### src/rtl/mux_sel_pipe.sv
// N:1 select mux feeding a registered valid/ready output stage with a one-entry skid register.
// Out-of-range selects produce zero data, raise sel_err and bump a saturating event counter.
module mux_sel_pipe #(
  parameter int unsigned BITS   = 16,
  parameter int unsigned NUM_IN = 3,
  parameter int unsigned SEL_W  = 2,
  parameter int unsigned CNT_W  = 8
) (
  input  logic                     clk,
  input  logic                     rst_n,
  input  logic                     in_valid,
  output logic                     in_ready,
  input  logic [SEL_W-1:0]         sel,
  input  logic                     sel_hold,
  input  logic [NUM_IN*BITS-1:0]   din,
  output logic                     out_valid,
  input  logic                     out_ready,
  output logic [BITS-1:0]          dout,
  output logic                     sel_err,
  output logic [CNT_W-1:0]         err_cnt,
  input  logic                     clr_cnt
);

  typedef enum logic [1:0] {EMPTY, BUSY, FULL} state_t;

  state_t           state, state_nxt;
  logic [BITS-1:0]  s_data, s_data_nxt, dout_nxt, beat_data;
  logic             s_err, s_err_nxt, sel_err_nxt, beat_err;
  logic [SEL_W-1:0] latched_sel, eff_sel;
  logic [CNT_W-1:0] err_cnt_nxt;
  logic             accept, emit, in_ready_nxt, out_valid_nxt;
  logic             load_m_in, load_m_skid, load_s;

  assign accept = in_valid & in_ready;
  assign emit   = out_valid & out_ready;

  // Resolve the incoming beat; any select with no matching input yields zero data and err.
  always_comb begin
    eff_sel   = sel_hold ? latched_sel : sel;
    beat_data = '0;
    beat_err  = 1'b1;
    for (int unsigned k = 0; k < NUM_IN; k++) begin
      if (eff_sel == SEL_W'(k)) begin
        beat_data = din[k*BITS +: BITS];
        beat_err  = 1'b0;
      end
    end
  end

  // State and datapath registers.
  always_ff @(posedge clk or negedge rst_n) begin
    if (!rst_n) begin
      state       <= EMPTY;
      in_ready    <= 1'b1;
      out_valid   <= 1'b0;
      dout        <= '0;
      sel_err     <= 1'b0;
      s_data      <= '0;
      s_err       <= 1'b0;
      latched_sel <= '0;
      err_cnt     <= '0;
    end else begin
      state     <= state_nxt;
      in_ready  <= in_ready_nxt;
      out_valid <= out_valid_nxt;
      dout      <= dout_nxt;
      sel_err   <= sel_err_nxt;
      s_data    <= s_data_nxt;
      s_err     <= s_err_nxt;
      err_cnt   <= err_cnt_nxt;
      if (accept) latched_sel <= eff_sel;
    end
  end

  // Next-state and register-load decisions.
  always_comb begin
    state_nxt   = state;
    load_m_in   = 1'b0;
    load_m_skid = 1'b0;
    load_s      = 1'b0;
    case (state)
      EMPTY: begin
        if (accept) begin
          load_m_in = 1'b1;
          state_nxt = BUSY;
        end
      end
      BUSY: begin
        if (accept && emit) begin
          load_m_in = 1'b1;
        end else if (accept) begin
          load_s    = 1'b1;
          state_nxt = FULL;
        end else if (emit) begin
          state_nxt = EMPTY;
        end
      end
      FULL: begin
        if (emit) begin
          load_m_skid = 1'b1;
          state_nxt   = BUSY;
        end
      end
      default: state_nxt = EMPTY;
    endcase
  end

  // Next values of the registered outputs, skid entry and error counter.
  always_comb begin
    dout_nxt      = dout;
    sel_err_nxt   = sel_err;
    s_data_nxt    = s_data;
    s_err_nxt     = s_err;
    err_cnt_nxt   = err_cnt;
    in_ready_nxt  = (state_nxt != FULL);
    out_valid_nxt = (state_nxt != EMPTY);
    if (load_m_in) begin
      dout_nxt    = beat_data;
      sel_err_nxt = beat_err;
    end else if (load_m_skid) begin
      dout_nxt    = s_data;
      sel_err_nxt = s_err;
    end
    if (load_s) begin
      s_data_nxt = beat_data;
      s_err_nxt  = beat_err;
    end
    // Clear wins over a same-cycle erroring accept.
    if (clr_cnt) begin
      err_cnt_nxt = '0;
    end else if (accept && beat_err && (err_cnt != {CNT_W{1'b1}})) begin
      err_cnt_nxt = err_cnt + CNT_W'(1);
    end
  end

endmodule

### config.mk
export PLATFORM = ihp-sg13g2
export DESIGN_NAME = mux_sel_pipe
export DESIGN_NICKNAME = d
export VERILOG_FILES = /design/src/rtl/mux_sel_pipe.sv
export SDC_FILE = /design/constraint.sdc
export NUM_CORES = 1
export LEC_CHECK = 0
export ABC_CLOCK_PERIOD_IN_PS = 2000
export CAP_MARGIN = 30
export CORE_MARGIN = 35
export CORE_UTILIZATION = 30
export DETAILED_ROUTE_END_ITERATION = 16
export DONT_BUFFER_PORTS = 1
export PLACE_DENSITY = 0.48
export SYNTH_ARGS = -nofsm -noshare
export SYNTH_HDL_FRONTEND = slang
export SYNTH_SLANG_ARGS = --single-unit
### constraint.sdc
create_clock -name clk -period 2 [get_ports clk]
set_input_delay 0.1 -clock clk [delete_from_list [all_inputs] [get_ports clk]]
set_output_delay 0.1 -clock clk [all_outputs]
set_load 0.005 [all_outputs]
# After elaboration in Yosys (flattened, before gate mapping)
# Cells that the tools add are included.
# Widths: inputs -> output; s select.
dict set report op_classes {
  addsub 1
  eq_ne 6
  mux 26
  bitwise_logic 2
  n_reduce_logical 8
}
# operator n
set op_table {}
lappend op_table {{$mux 16} 5}
lappend op_table {{$mux 8} 2}
lappend op_table {{$mux 2} 6}
lappend op_table {{$mux 1} 11}
lappend op_table {{$add 8x1->8 const B} 1}
lappend op_table {{$ne 8x8->1 const B} 1}
lappend op_table {{$pmux 2 s3} 1}
lappend op_table {{$reduce_bool 2->1} 3}
lappend op_table {{$eq 2x1->1 const B} 2}
lappend op_table {{$eq 2x2->1 const B} 2}
lappend op_table {{$logic_not 2->1} 2}
lappend op_table {{$logic_and 1x1->1} 3}
lappend op_table {{$and 1x1->1} 2}
lappend op_table {{$ne 2x2->1 const B} 1}
lappend op_table {{$pmux 1 s2} 1}
dict set report word_totals {
  reg_bits 48
  output_inout_bits 27
  elab_cells 52
}

# Depth between registers and ports, before layout
# Gate-level depths: netlist (run 1).
dict set report depth {
  depth_word 9
  mapped_depth 6
  depth_no_buf 4
}

# Least setup slack after synthesis (run 1)
# No wires, ideal clock.
dict set report synth_path {
  path_type {register to register}
  from {register latched_sel[1]}
  to {register err_cnt[4]}
  setup_time_ns 0.122
  t_arrival_ns 0.801
  slack_ns 1.078
  stages_incl_launch_ff 5
  path_cell_list {dfrbpq_1 -> nand3_1 -> a21oi_2 -> and4_1 -> mux2_1}
}
dict set report synth_between {
  elab_chain_cells 8
  elab_cells_between_ends 10
  cone_classes {eq/ne: 2; mux: 4; reduce/logical: 4}
}
# element line_no
set synth_rtl {}
lappend synth_rtl {{start, declared} 29} ;# logic [SEL_W-1:0] latched_sel, eff_sel;
lappend synth_rtl {{start signal, assigned} 71} ;# if (accept) latched_sel <= eff_sel;
lappend synth_rtl {{$mux 2 (*)} 39} ;# eff_sel = sel_hold ? latched_sel : sel;
lappend synth_rtl {{$logic_not 2->1} 43} ;# if (eff_sel == SEL_W'(k)) begin
lappend synth_rtl {{$mux 1 (2 in a row)} 43}
lappend synth_rtl {{$mux 1 (*)} 43}
lappend synth_rtl {{$logic_and 1x1->1 (*) (2 in a row)} 131} ;# end else if (accept && beat_err && (err_cnt != {CNT_W{1'b1}})) begin
lappend synth_rtl {{$reduce_bool 2->1 (no line) (*)} --}
lappend synth_rtl {{end signal, assigned} 70} ;# err_cnt <= err_cnt_nxt;
lappend synth_rtl {{end, declared} 20} ;# output logic [CNT_W-1:0] err_cnt,
# Every way passes the cells marked *; elsewhere a longest branch is shown, timed or not.
# A chain may end at the register's enable or synchronous reset.

# Worst setup path after layout (run 1)
dict set report layout_path {
  from {register latched_sel[1]}
  to {register dout[11]}
}
dict set report layout_between {
  elab_chain_cells 6
  elab_cells_between_ends 8
  cone_classes {eq/ne: 2; mux: 5; reduce/logical: 1}
}
# element line_no
set layout_rtl {}
lappend layout_rtl {{$mux 2 (*)} 39}
lappend layout_rtl {{$logic_not 2->1} 43}
lappend layout_rtl {{$mux 16 (2 in a row)} 43}
lappend layout_rtl {{$mux 16 (*)} 43}
lappend layout_rtl {{$mux 16 (*)} 117} ;# if (load_m_in) begin
lappend layout_rtl {{end signal, assigned} 66} ;# dout <= dout_nxt;
lappend layout_rtl {{end, declared} 18} ;# output logic [BITS-1:0] dout,
# Marks and branches as above.

==> flow_summary.json, run 1 <==
{
  "ff2ff_setup_slack_ns": 0.70,
  "power_mw": 3.23,
  "reg2reg_from": "latched_sel[1]$_DFFE_PN0P_",
  "route.metal3.wl_um": 5560,
  "fin_crit_sh": 0.648,
  "cts_setup_buffers": 0,
  "crit_type": "flip-flop to flip-flop",
  "hp-class": "primary input to asynchronous set/reset pin",
  "rsz0062_at_grt": "no",
  "critPathSlowestCell": "buf_1",
  "status": "complete, but fails checks",
  "skew_ns": 0.00452,
  "wl_metal2_um": 6750,
  "r2r-end": "dout[11]$_DFFE_PN0P_",
  "grtUsageTotal": 0.0419,
  "numCtsBuffers": 9,
  "dpl_worst_slack_ns": 0.692,
  "clkLatencyLatePin_ns": 0.23,
  "antenna_found_initial": 0,
  "final_area_sq_um": 4970,
  "synthTopCellsByArea": "dfrbpq_1, mux2_2, o21ai_1",
  "crit_chain": "mux2_1, buf_1, mux2_2, a22oi_1, a21oi_1",
  "die_h_um": 197,
  "grt_max_degree": 44,
  "relSlewSlack": 0.856,
  "diodes": 0,
  "setup_tns_ns": 0,
  "vias_per_cell": 7.18,
  "wl_um": 12500,
  "synth_seq_cells": 48,
  "maxCapViolCount": 0,
  "startpoint_type": "flip-flop",
  "ff2ff_path_depth": 5,
  "drt_pre_antenna_iters": 4,
  "cts_tree": "built",
  "dp_cells": 275,
  "place_area_sq_um": 4700,
  "syn_nets": 331,
  "clock-sinks": 48,
  "synthesis.area_sq_um": 4810,
  "cts_root_buffer": "buf_4",
  "core_area_sq_um": 15300,
  "setup_slack_ns": 0.703,
  "drive_gt1_frac": 0.0925,
  "drtAntennaViolNets": 0,
  "arrival_ns": 1.40,
  "wl_metal4_um": 148,
  "grt_pass1_wl_um": 17400,
  "tapCellCount": 0,
  "wl_per_cell_um": 42.7,
  "syn_to_final_growth_pct": 3.28,
  "synth_flop_cell": "dfrbpq_1",
  "htree_levels": 3,
  "synth_top_area_cell": "dfrbpq_1",
  "setup_viol": 0,
  "yosys_warnings": 1,
  "design.die.area_sq_um": 38700,
  "p_per_area_nw_per_um2": 650,
  "drc_errors": 0,
  "crit_path_end_kind": "flip-flop",
  "drt_iter0_markers": 78,
  "synth_cells": 275,
  "finalNonFillerCells": 292,
  "via_count": 2097,
  "grt_pass1_vias": 2171,
  "rows": 32,
  "cts_resized": 0,
  "synth_top_cells_by_count": "dfrbpq_1, nand2_1, o21ai_1, a21oi_1, a22oi_1",
  "port_buffers": 0,
  "gp_congestion": 0.526,
  "overflow": 0,
  "timing.final.max_slew_violations": 0,
  "initial_core_util": 0.315,
  "timing.fmax_mhz": 771,
  "fin_crit_ns": 1.30,
  "startpoint": "latched_sel[1]$_DFFE_PN0P_",
  "drv_fanout": 0,
  "cp_max_fo": 7,
  "clockBufferDepth": 2,
  "dp_hpwl_um": 9790,
  "fin_nets": 350,
  "fin_util": 0.325,
  "holdBufCountCts": 3,
  "crit_end": "dout[11]$_DFFE_PN0P_",
  "synth.avg_cell_area_sq_um": 17.5,
  "dieWidth_um": 197,
  "synth_top_area_frac": 0.489,
  "hold_viol_final": 33,
  "seq_area_frac_synth": 0.489,
  "io_pins": 83,
  "ir_worst_vdd_v": 0.0148,
  "crit_required_ns": 2.10,
  "hold_slack_ns": -0.0233,
  "violations": "hold timing",
  "yosysMostFrequentCell": "dfrbpq_1",
  "clk_pin_slew_ns": 0.05,
  "ys_types": 26,
  "worst_slew_pin_slew_ns": 0.362,
  "critical_path.max_stage_delay_ns": 0.27,
  "final.fill_count": 1014,
  "total_leakage_power_nw": 660
}
==> report_power, final <==
group	switching, mW	internal, mW
Sequential	0.180	1.82
Clock	0.204	0.165
Combinational	0.515	0.343
Total	0.900	2.33
==> final cells by class <==
cell class / count / area (sq um) / share of cell area
clock buffer: 9 / 131 / 0.0263
inverter: 10 / 54.4 / 0.0110
multi-input combinational: 194 / 2130 / 0.429
sequential: 48 / 2350 / 0.474
timing repair buffer: 31 / 301 / 0.0607
==> worst min-delay path by stage <==
stage,start,end,slack [ns],depth (start not counted)
6_report,rst_n,s_data[1]$_DFFE_PN0P_,-0.02,0
5_1_grt,rst_n,s_data[1]$_DFFE_PN0P_,0.005,0
4_1_cts,rst_n,err_cnt[3]$_DFFE_PN0P_,0.001,0
3_5_place_dp,clr_cnt,err_cnt[7]$_DFFE_PN0P_,0.16,1
3_3_place_gp,clr_cnt,err_cnt[7]$_DFFE_PN0P_,0.16,1
2_1_floorplan,rst_n,dout[0]$_DFFE_PN0P_,0.20,0
==> layer usage <==
metal | track usage | vias to the layer above | share of wire
Metal4 | 0 | 0 | 0.012
Metal2 | 0.102 | 982 | 0.54
Metal5 | 0 | - | 0
Metal1 | - | 1086 | -
Metal3 | 0.0692 | 29 | 0.45
==> registers in the layout, indices dropped and copies added (netlist names) <==
signal	cells
s_data	16
state	2
s_err	1
in_ready	1
sel_err	1
dout	16
out_valid	1
err_cnt	8
latched_sel	2
==> layout by cell type, fill, tap and decap left out <==
cell,count
nand4_1,14
nand3b_1,2
buf_4,9
mux2_2,12
inv_1,10
nand3_1,7
buf_1,21
nand2_2,1
a22oi_1,16
nor3_1,7
a221oi_1,12
nor2b_2,1
buf_2,2
dlygate4sd3_1,8
nand2_1,29
o21ai_1,24
nor2_1,6
and4_1,4
and2_1,5
and3_1,15
nor2b_1,3
mux2_1,9
a21oi_2,2
dfrbpq_1,48
nand2b_1,2
a21oi_1,23
==> kinds of logic after synthesis <==
family / after synthesis / synth area share
AOI/OAI and AO/OA: 77 / 0.167
muxes: 21 / 0.0838
DFF: 48 / 0.489
and+or+nand+nor: 96 / 0.192
buffers and inverters: 33 / 0.0683
==> worst max-delay path, delay by kind of cell, from the launching register on <==
kind / cells / cell delay, ns
buf+inv: 1 / 0.27
mux: 2 / 0.45
compound gates: 2 / 0.24
flops: 1 / 0.21
Power figures use the tool's default switching activity.
==> inputs of run 2 (changes only) <==
ABC_CLOCK_PERIOD_IN_PS = 1200   (was 2000)
clock period = 1.2 ns   (was 2 ns; I/O delays follow)
==> flow_summary.json, run 2 (synthesis results as in run 1) <==
{
  "status": "complete, but fails checks",
  "violations": "fanout limit",
  "wl_um": 12500,
  "layout_commonest_cell": "dfrbpq_1",
  "wl_per_cell_um": 41.4,
  "rsz0062_at_grt": "no",
  "gp_congestion": 0.532,
  "grt_max_degree": 49,
  "crit_required_ns": 1.31,
  "p_clk_frac": 0.115,
  "final_cell_mix": "dfrbpq_1, nand2_1, o21ai_1, a21oi_1, buf_1",
  "critical_path.max_stage_delay_ns": 0.20,
  "crit_buf_inv": 1,
  "pwr-share-seq": 0.599,
  "tapCellCount": 0,
  "arrival_ns": 1.25,
  "via_count": 2159,
  "startpoint_type": "flip-flop",
  "p_sw_mw": 1.52,
  "cts_tree": "built",
  "grtUsageTotal": 0.0427,
  "setup_slack_ns": 0.0667,
  "worst_slew_pin_slew_ns": 0.314,
  "setup_viol": 0,
  "total_leakage_power_nw": 653,
  "crit_path_end_kind": "flip-flop",
  "clk_pin_slew_ns": 0.05,
  "dieWidth_um": 197,
  "use_metal3": 0.0715,
  "vias_per_cell": 7.15,
  "relSlewSlack": 0.875,
  "maxCapViolCount": 0,
  "io_pins": 83,
  "metal2_usage": 0.102,
  "rows": 32,
  "cts_root_buffer": "buf_4",
  "combPwrFrac": 0.286,
  "grt_util_metal4": 0,
  "crit_chain": "mux2_1, buf_2, mux2_2, a22oi_1, o21ai_1",
  "ir_worst_vdd_v": 0.0176,
  "syn_to_final_growth_pct": 7.25,
  "crit_type": "flip-flop to flip-flop",
  "design.die.area_sq_um": 38700,
  "hp-class": "primary input to flip-flop",
  "skew_ns": 0.00724,
  "htree_levels": 3,
  "die_h_um": 197,
  "fin_nets": 360,
  "drtAntennaViolNets": 0,
  "hold_viol_final": 0,
  "fin_crit_ns": 1.13,
  "grt_pass1_vias": 2224,
  "dpl_worst_slack_ns": 0.0738,
  "clock-sinks": 48,
  "reg.largest.list": "dout: 16 flops, s_data: 16 flops, err_cnt: 8 flops",
  "initial_core_util": 0.315,
  "hold_slack_ns": 0.0237,
  "drv_fanout": 1,
  "drt_iter0_markers": 103,
  "grt_pass1_wl_um": 17800,
  "fin_crit_sh": 0.944,
  "drc_errors": 0,
  "setup_tns_ns": 0,
  "p_sw_frac": 0.275,
  "dp_hpwl_um": 9810,
  "p_int_mw": 4.00,
  "cp_max_fo": 7,
  "p_per_area_nw_per_um2": 1070,
  "final.fill_count": 1001,
  "cp_top_family": "multiplexers",
  "antenna_found_initial": 0,
  "port_buffers": 0,
  "place_area_sq_um": 4850,
  "core_area_sq_um": 15300,
  "timing.final.max_slew_violations": 0,
  "clockBufferDepth": 2,
  "final_area_sq_um": 5160,
  "clkLatencyLatePin_ns": 0.23,
  "overflow": 0,
  "grt.busiest_layer": "Metal2",
  "drive_gt1_frac": 0.129,
  "numCtsBuffers": 9,
  "fin_util": 0.338,
  "drt_pre_antenna_iters": 4,
  "timing.fmax_mhz": 882,
  "critPathSlowestCell": "dfrbpq_1",
  "diodes": 0
}
[run 2: routing by layer]
metal,routed length [um],share of wire
Metal5,0,0
Metal3,5730,0.46
Metal2,6650,0.53
Metal4,122,0.0098
[run 2: final timing paths]
path	startpoint	to	slack, ns	depth (start not counted)
worst max-delay path	latched_sel[1]$_DFFE_PN0P_	s_data[11]$_DFFE_PN0P_	0.07	5
worst min-delay path	din[24]	s_data[8]$_DFFE_PN0P_	0.02	2
worst max register to register	latched_sel[1]$_DFFE_PN0P_	s_data[11]$_DFFE_PN0P_	0.07	5
worst min register to register	s_data[12]$_DFFE_PN0P_	s_data[12]$_DFFE_PN0P_	0.29	2
max in group asynchronous	rst_n	dout[4]$_DFFE_PN0P_	0.63	2
min in group asynchronous	rst_n	err_cnt[6]$_DFFE_PN0P_	0.52	2
[run 2: worst reg2reg max path, stage by stage, from the launching register on]
cell and delay [ns]:
dfrbpq_1 0.20, mux2_1 0.20, buf_2 0.19, mux2_2 0.21, a22oi_1 0.12, o21ai_1 0.09
[run 2: cell type report]
type                            count  area (sq um)  area share
Multi-Input combinational cell    194          2130       0.413
Clock buffer                        9           131      0.0253
Inverter                           10          54.4      0.0106
Timing Repair Buffer               41           492      0.0954
Sequential cell                    48          2350       0.456
[run 2: power by group through the flow]
stage          Combinational [mW]  Clock [mW]  Sequential [mW]
6_report                     1.58       0.635             3.31
5_1_grt                      1.76       0.720             3.39
4_1_cts                      1.55       0.663             3.35
3_5_place_dp                 1.53           0             3.38
3_3_place_gp                 1.51           0             3.38
2_1_floorplan                1.18           0             3.22
[run 2: per-stage QoR]
step	power, mW	cells
2_1_floorplan	4.40	275
3_3_place_gp	4.89	284
3_5_place_dp	4.91	284
4_1_cts	5.56	299
5_1_grt	5.86	302
6_report	5.52	302
[run 2: what timing repair did]
item                                   CTS  global route
endpoints found under the hold margin   64            48
hold buffers                             6             2
setup buffers                            0             0
setup endpoints to repair                0             1
gates resized for setup                  0             1
==> inputs of run 3 (changes only) <==
--- a/config.mk
+++ b/config.mk
@@ -8,4 +8,5 @@
 export ABC_CLOCK_PERIOD_IN_PS = 1200
 export CAP_MARGIN = 30
+export CORE_ASPECT_RATIO = 0.6
 export CORE_MARGIN = 35
 export CORE_UTILIZATION = 30
==> constraint.sdc (replaced) <==
create_clock -name clk -period 1.2 [get_ports clk]
set_input_delay 0.18 -clock clk [delete_from_list [all_inputs] [get_ports clk]]
set_output_delay 0.18 -clock clk [all_outputs]
set_load 0.005 [all_outputs]
==> flow_summary.json, run 3 (synthesis results as in run 1) <==
{
  "status": "completed",
  "core_area_sq_um": 15400,
  "wl_metal2_um": 5860,
  "r2r-end": "s_data[15]$_DFFE_PN0P_",
  "startpoint_type": "flip-flop",
  "hold_viol_final": 0,
  "timing.final.max_slew_violations": 0,
  "cts_setup_buffers": 0,
  "setup_tns_ns": 0,
  "pwr-share-seq": 0.574,
  "numCtsBuffers": 9,
  "grt_max_degree": 49,
  "clock-sinks": 48,
  "grt_pass1_vias": 2341,
  "ff2ff_setup_slack_ns": 0.09,
  "total_leakage_power_nw": 670,
  "p_sw_frac": 0.268,
  "wl_um": 12500,
  "combPwrFrac": 0.262,
  "cts_tree": "built",
  "fin_crit_ns": 1.11,
  "relSlewSlack": 0.917,
  "startpoint": "latched_sel[1]$_DFFE_PN0P_",
  "dpl_worst_slack_ns": 0.0591,
  "finalNonFillerCells": 297,
  "antenna_found_initial": 0,
  "via_count": 2136,
  "crit_end": "s_data[15]$_DFFE_PN0P_",
  "power_mw": 5.80,
  "drc_errors": 0,
  "maxCapViolCount": 0,
  "setup_viol": 0,
  "htree_levels": 3,
  "timing.fmax_mhz": 899,
  "drt_pre_antenna_iters": 4,
  "clkLatencyLatePin_ns": 0.18,
  "grtUsageTotal": 0.0427,
  "drv_fanout": 0,
  "cp_max_fo": 8,
  "route.metal3.wl_um": 6490,
  "hp-class": "primary input to flip-flop",
  "final_area_sq_um": 5070,
  "initial_core_util": 0.312,
  "port_buffers": 0,
  "worst_slew_pin_slew_ns": 0.209,
  "setup_slack_ns": 0.0874,
  "arrival_ns": 1.17,
  "reg.largest.list": "dout: 16 flops, s_data: 16 flops, err_cnt: 8 flops",
  "vias_per_cell": 7.19,
  "io_pins": 83,
  "fin_crit_sh": 0.927,
  "cts_root_buffer": "buf_8",
  "crit_type": "flip-flop to flip-flop",
  "gp_congestion": 0.547,
  "wl_metal4_um": 155,
  "grt_pass1_wl_um": 18200,
  "crit_path_end_kind": "flip-flop",
  "ir_worst_vdd_v": 0.0117,
  "p_clk_frac": 0.164,
  "layout_commonest_cell": "dfrbpq_1",
  "dp_cells": 288,
  "final_cell_mix": "dfrbpq_1, nand2_1, buf_1, o21ai_1, a21oi_1",
  "crit_required_ns": 1.25,
  "fin_nets": 355,
  "drt_iter0_markers": 117,
  "overflow": 0,
  "die_h_um": 168,
  "tapCellCount": 0,
  "ff2ff_path_depth": 5,
  "reg2reg_from": "latched_sel[1]$_DFFE_PN0P_",
  "design.die.area_sq_um": 39200,
  "p_sw_mw": 1.56,
  "dp_hpwl_um": 10200,
  "rsz0062_at_grt": "no",
  "rows": 25,
  "final.fill_count": 1005,
  "p_per_area_nw_per_um2": 1140,
  "drtAntennaViolNets": 0,
  "drive_gt1_frac": 0.118,
  "clk_pin_slew_ns": 0.03,
  "skew_ns": 0.00351,
  "diodes": 0,
  "place_area_sq_um": 4850,
  "syn_to_final_growth_pct": 5.51,
  "p_int_mw": 4.24,
  "dieWidth_um": 233,
  "wl_per_cell_um": 42.1,
  "clockBufferDepth": 2
}
run 3: layout make-up:
type / instances / area (sq um) / share of cell area
Timing Repair Buffer: 36 / 327 / 0.0644
Inverter: 10 / 54.4 / 0.0107
Sequential cell: 48 / 2350 / 0.464
Multi-Input combinational cell: 194 / 2130 / 0.420
Clock buffer: 9 / 212 / 0.0418
run 3: routing by layer:
layer   GRT usage  part of all wire
Metal4          0             0.012
Metal5          0                 0
Metal2     0.0890              0.47
Metal3     0.0822              0.52
run 3: what timing repair did:
| item | in CTS | in global routing |
|---|---|---|
| gates resized for setup | 0 | 2 |
| setup endpoints to repair | 0 | 5 |
| hold buffers | 0 | 0 |
run 3: per-stage QoR:
step,hold WS [ns],util
6_report,0.0562,0.329
5_1_grt,0.0433,0.329
4_1_cts,0.0447,0.328
3_5_place_dp,0.243,0.315
3_3_place_gp,0.242,0.315
2_1_floorplan,0.262,-
run 3: critical path, stage by stage, from the launching register on:
cell and delay (ns):
dfrbpq_1 0.19, mux2_1 0.19, buf_4 0.18, mux2_2 0.19
a22oi_1 0.13, o21ai_1 0.09
run 3: worst min-delay path by stage:
stage / from / end / slack, ns / cells past startpoint
after global routing: clr_cnt / err_cnt[7]$_DFFE_PN0P_ / 0.04 / 1
after global placement: clr_cnt / err_cnt[7]$_DFFE_PN0P_ / 0.24 / 1
final: clr_cnt / err_cnt[7]$_DFFE_PN0P_ / 0.06 / 1
after detailed placement: clr_cnt / err_cnt[7]$_DFFE_PN0P_ / 0.24 / 1
after CTS: clr_cnt / err_cnt[7]$_DFFE_PN0P_ / 0.04 / 1
after floorplan: s_data[0]$_DFFE_PN0P_ / s_data[0]$_DFFE_PN0P_ / 0.26 / 2
run 3: power groups by stage:
stage / Combinational, mW / Clock (mW) / Sequential (mW)
2_1_floorplan: 1.18 / 0 / 3.22
3_3_place_gp: 1.50 / 0 / 3.39
3_5_place_dp: 1.53 / 0 / 3.39
4_1_cts: 1.53 / 0.972 / 3.37
5_1_grt: 1.70 / 1.03 / 3.41
6_report: 1.52 / 0.949 / 3.33
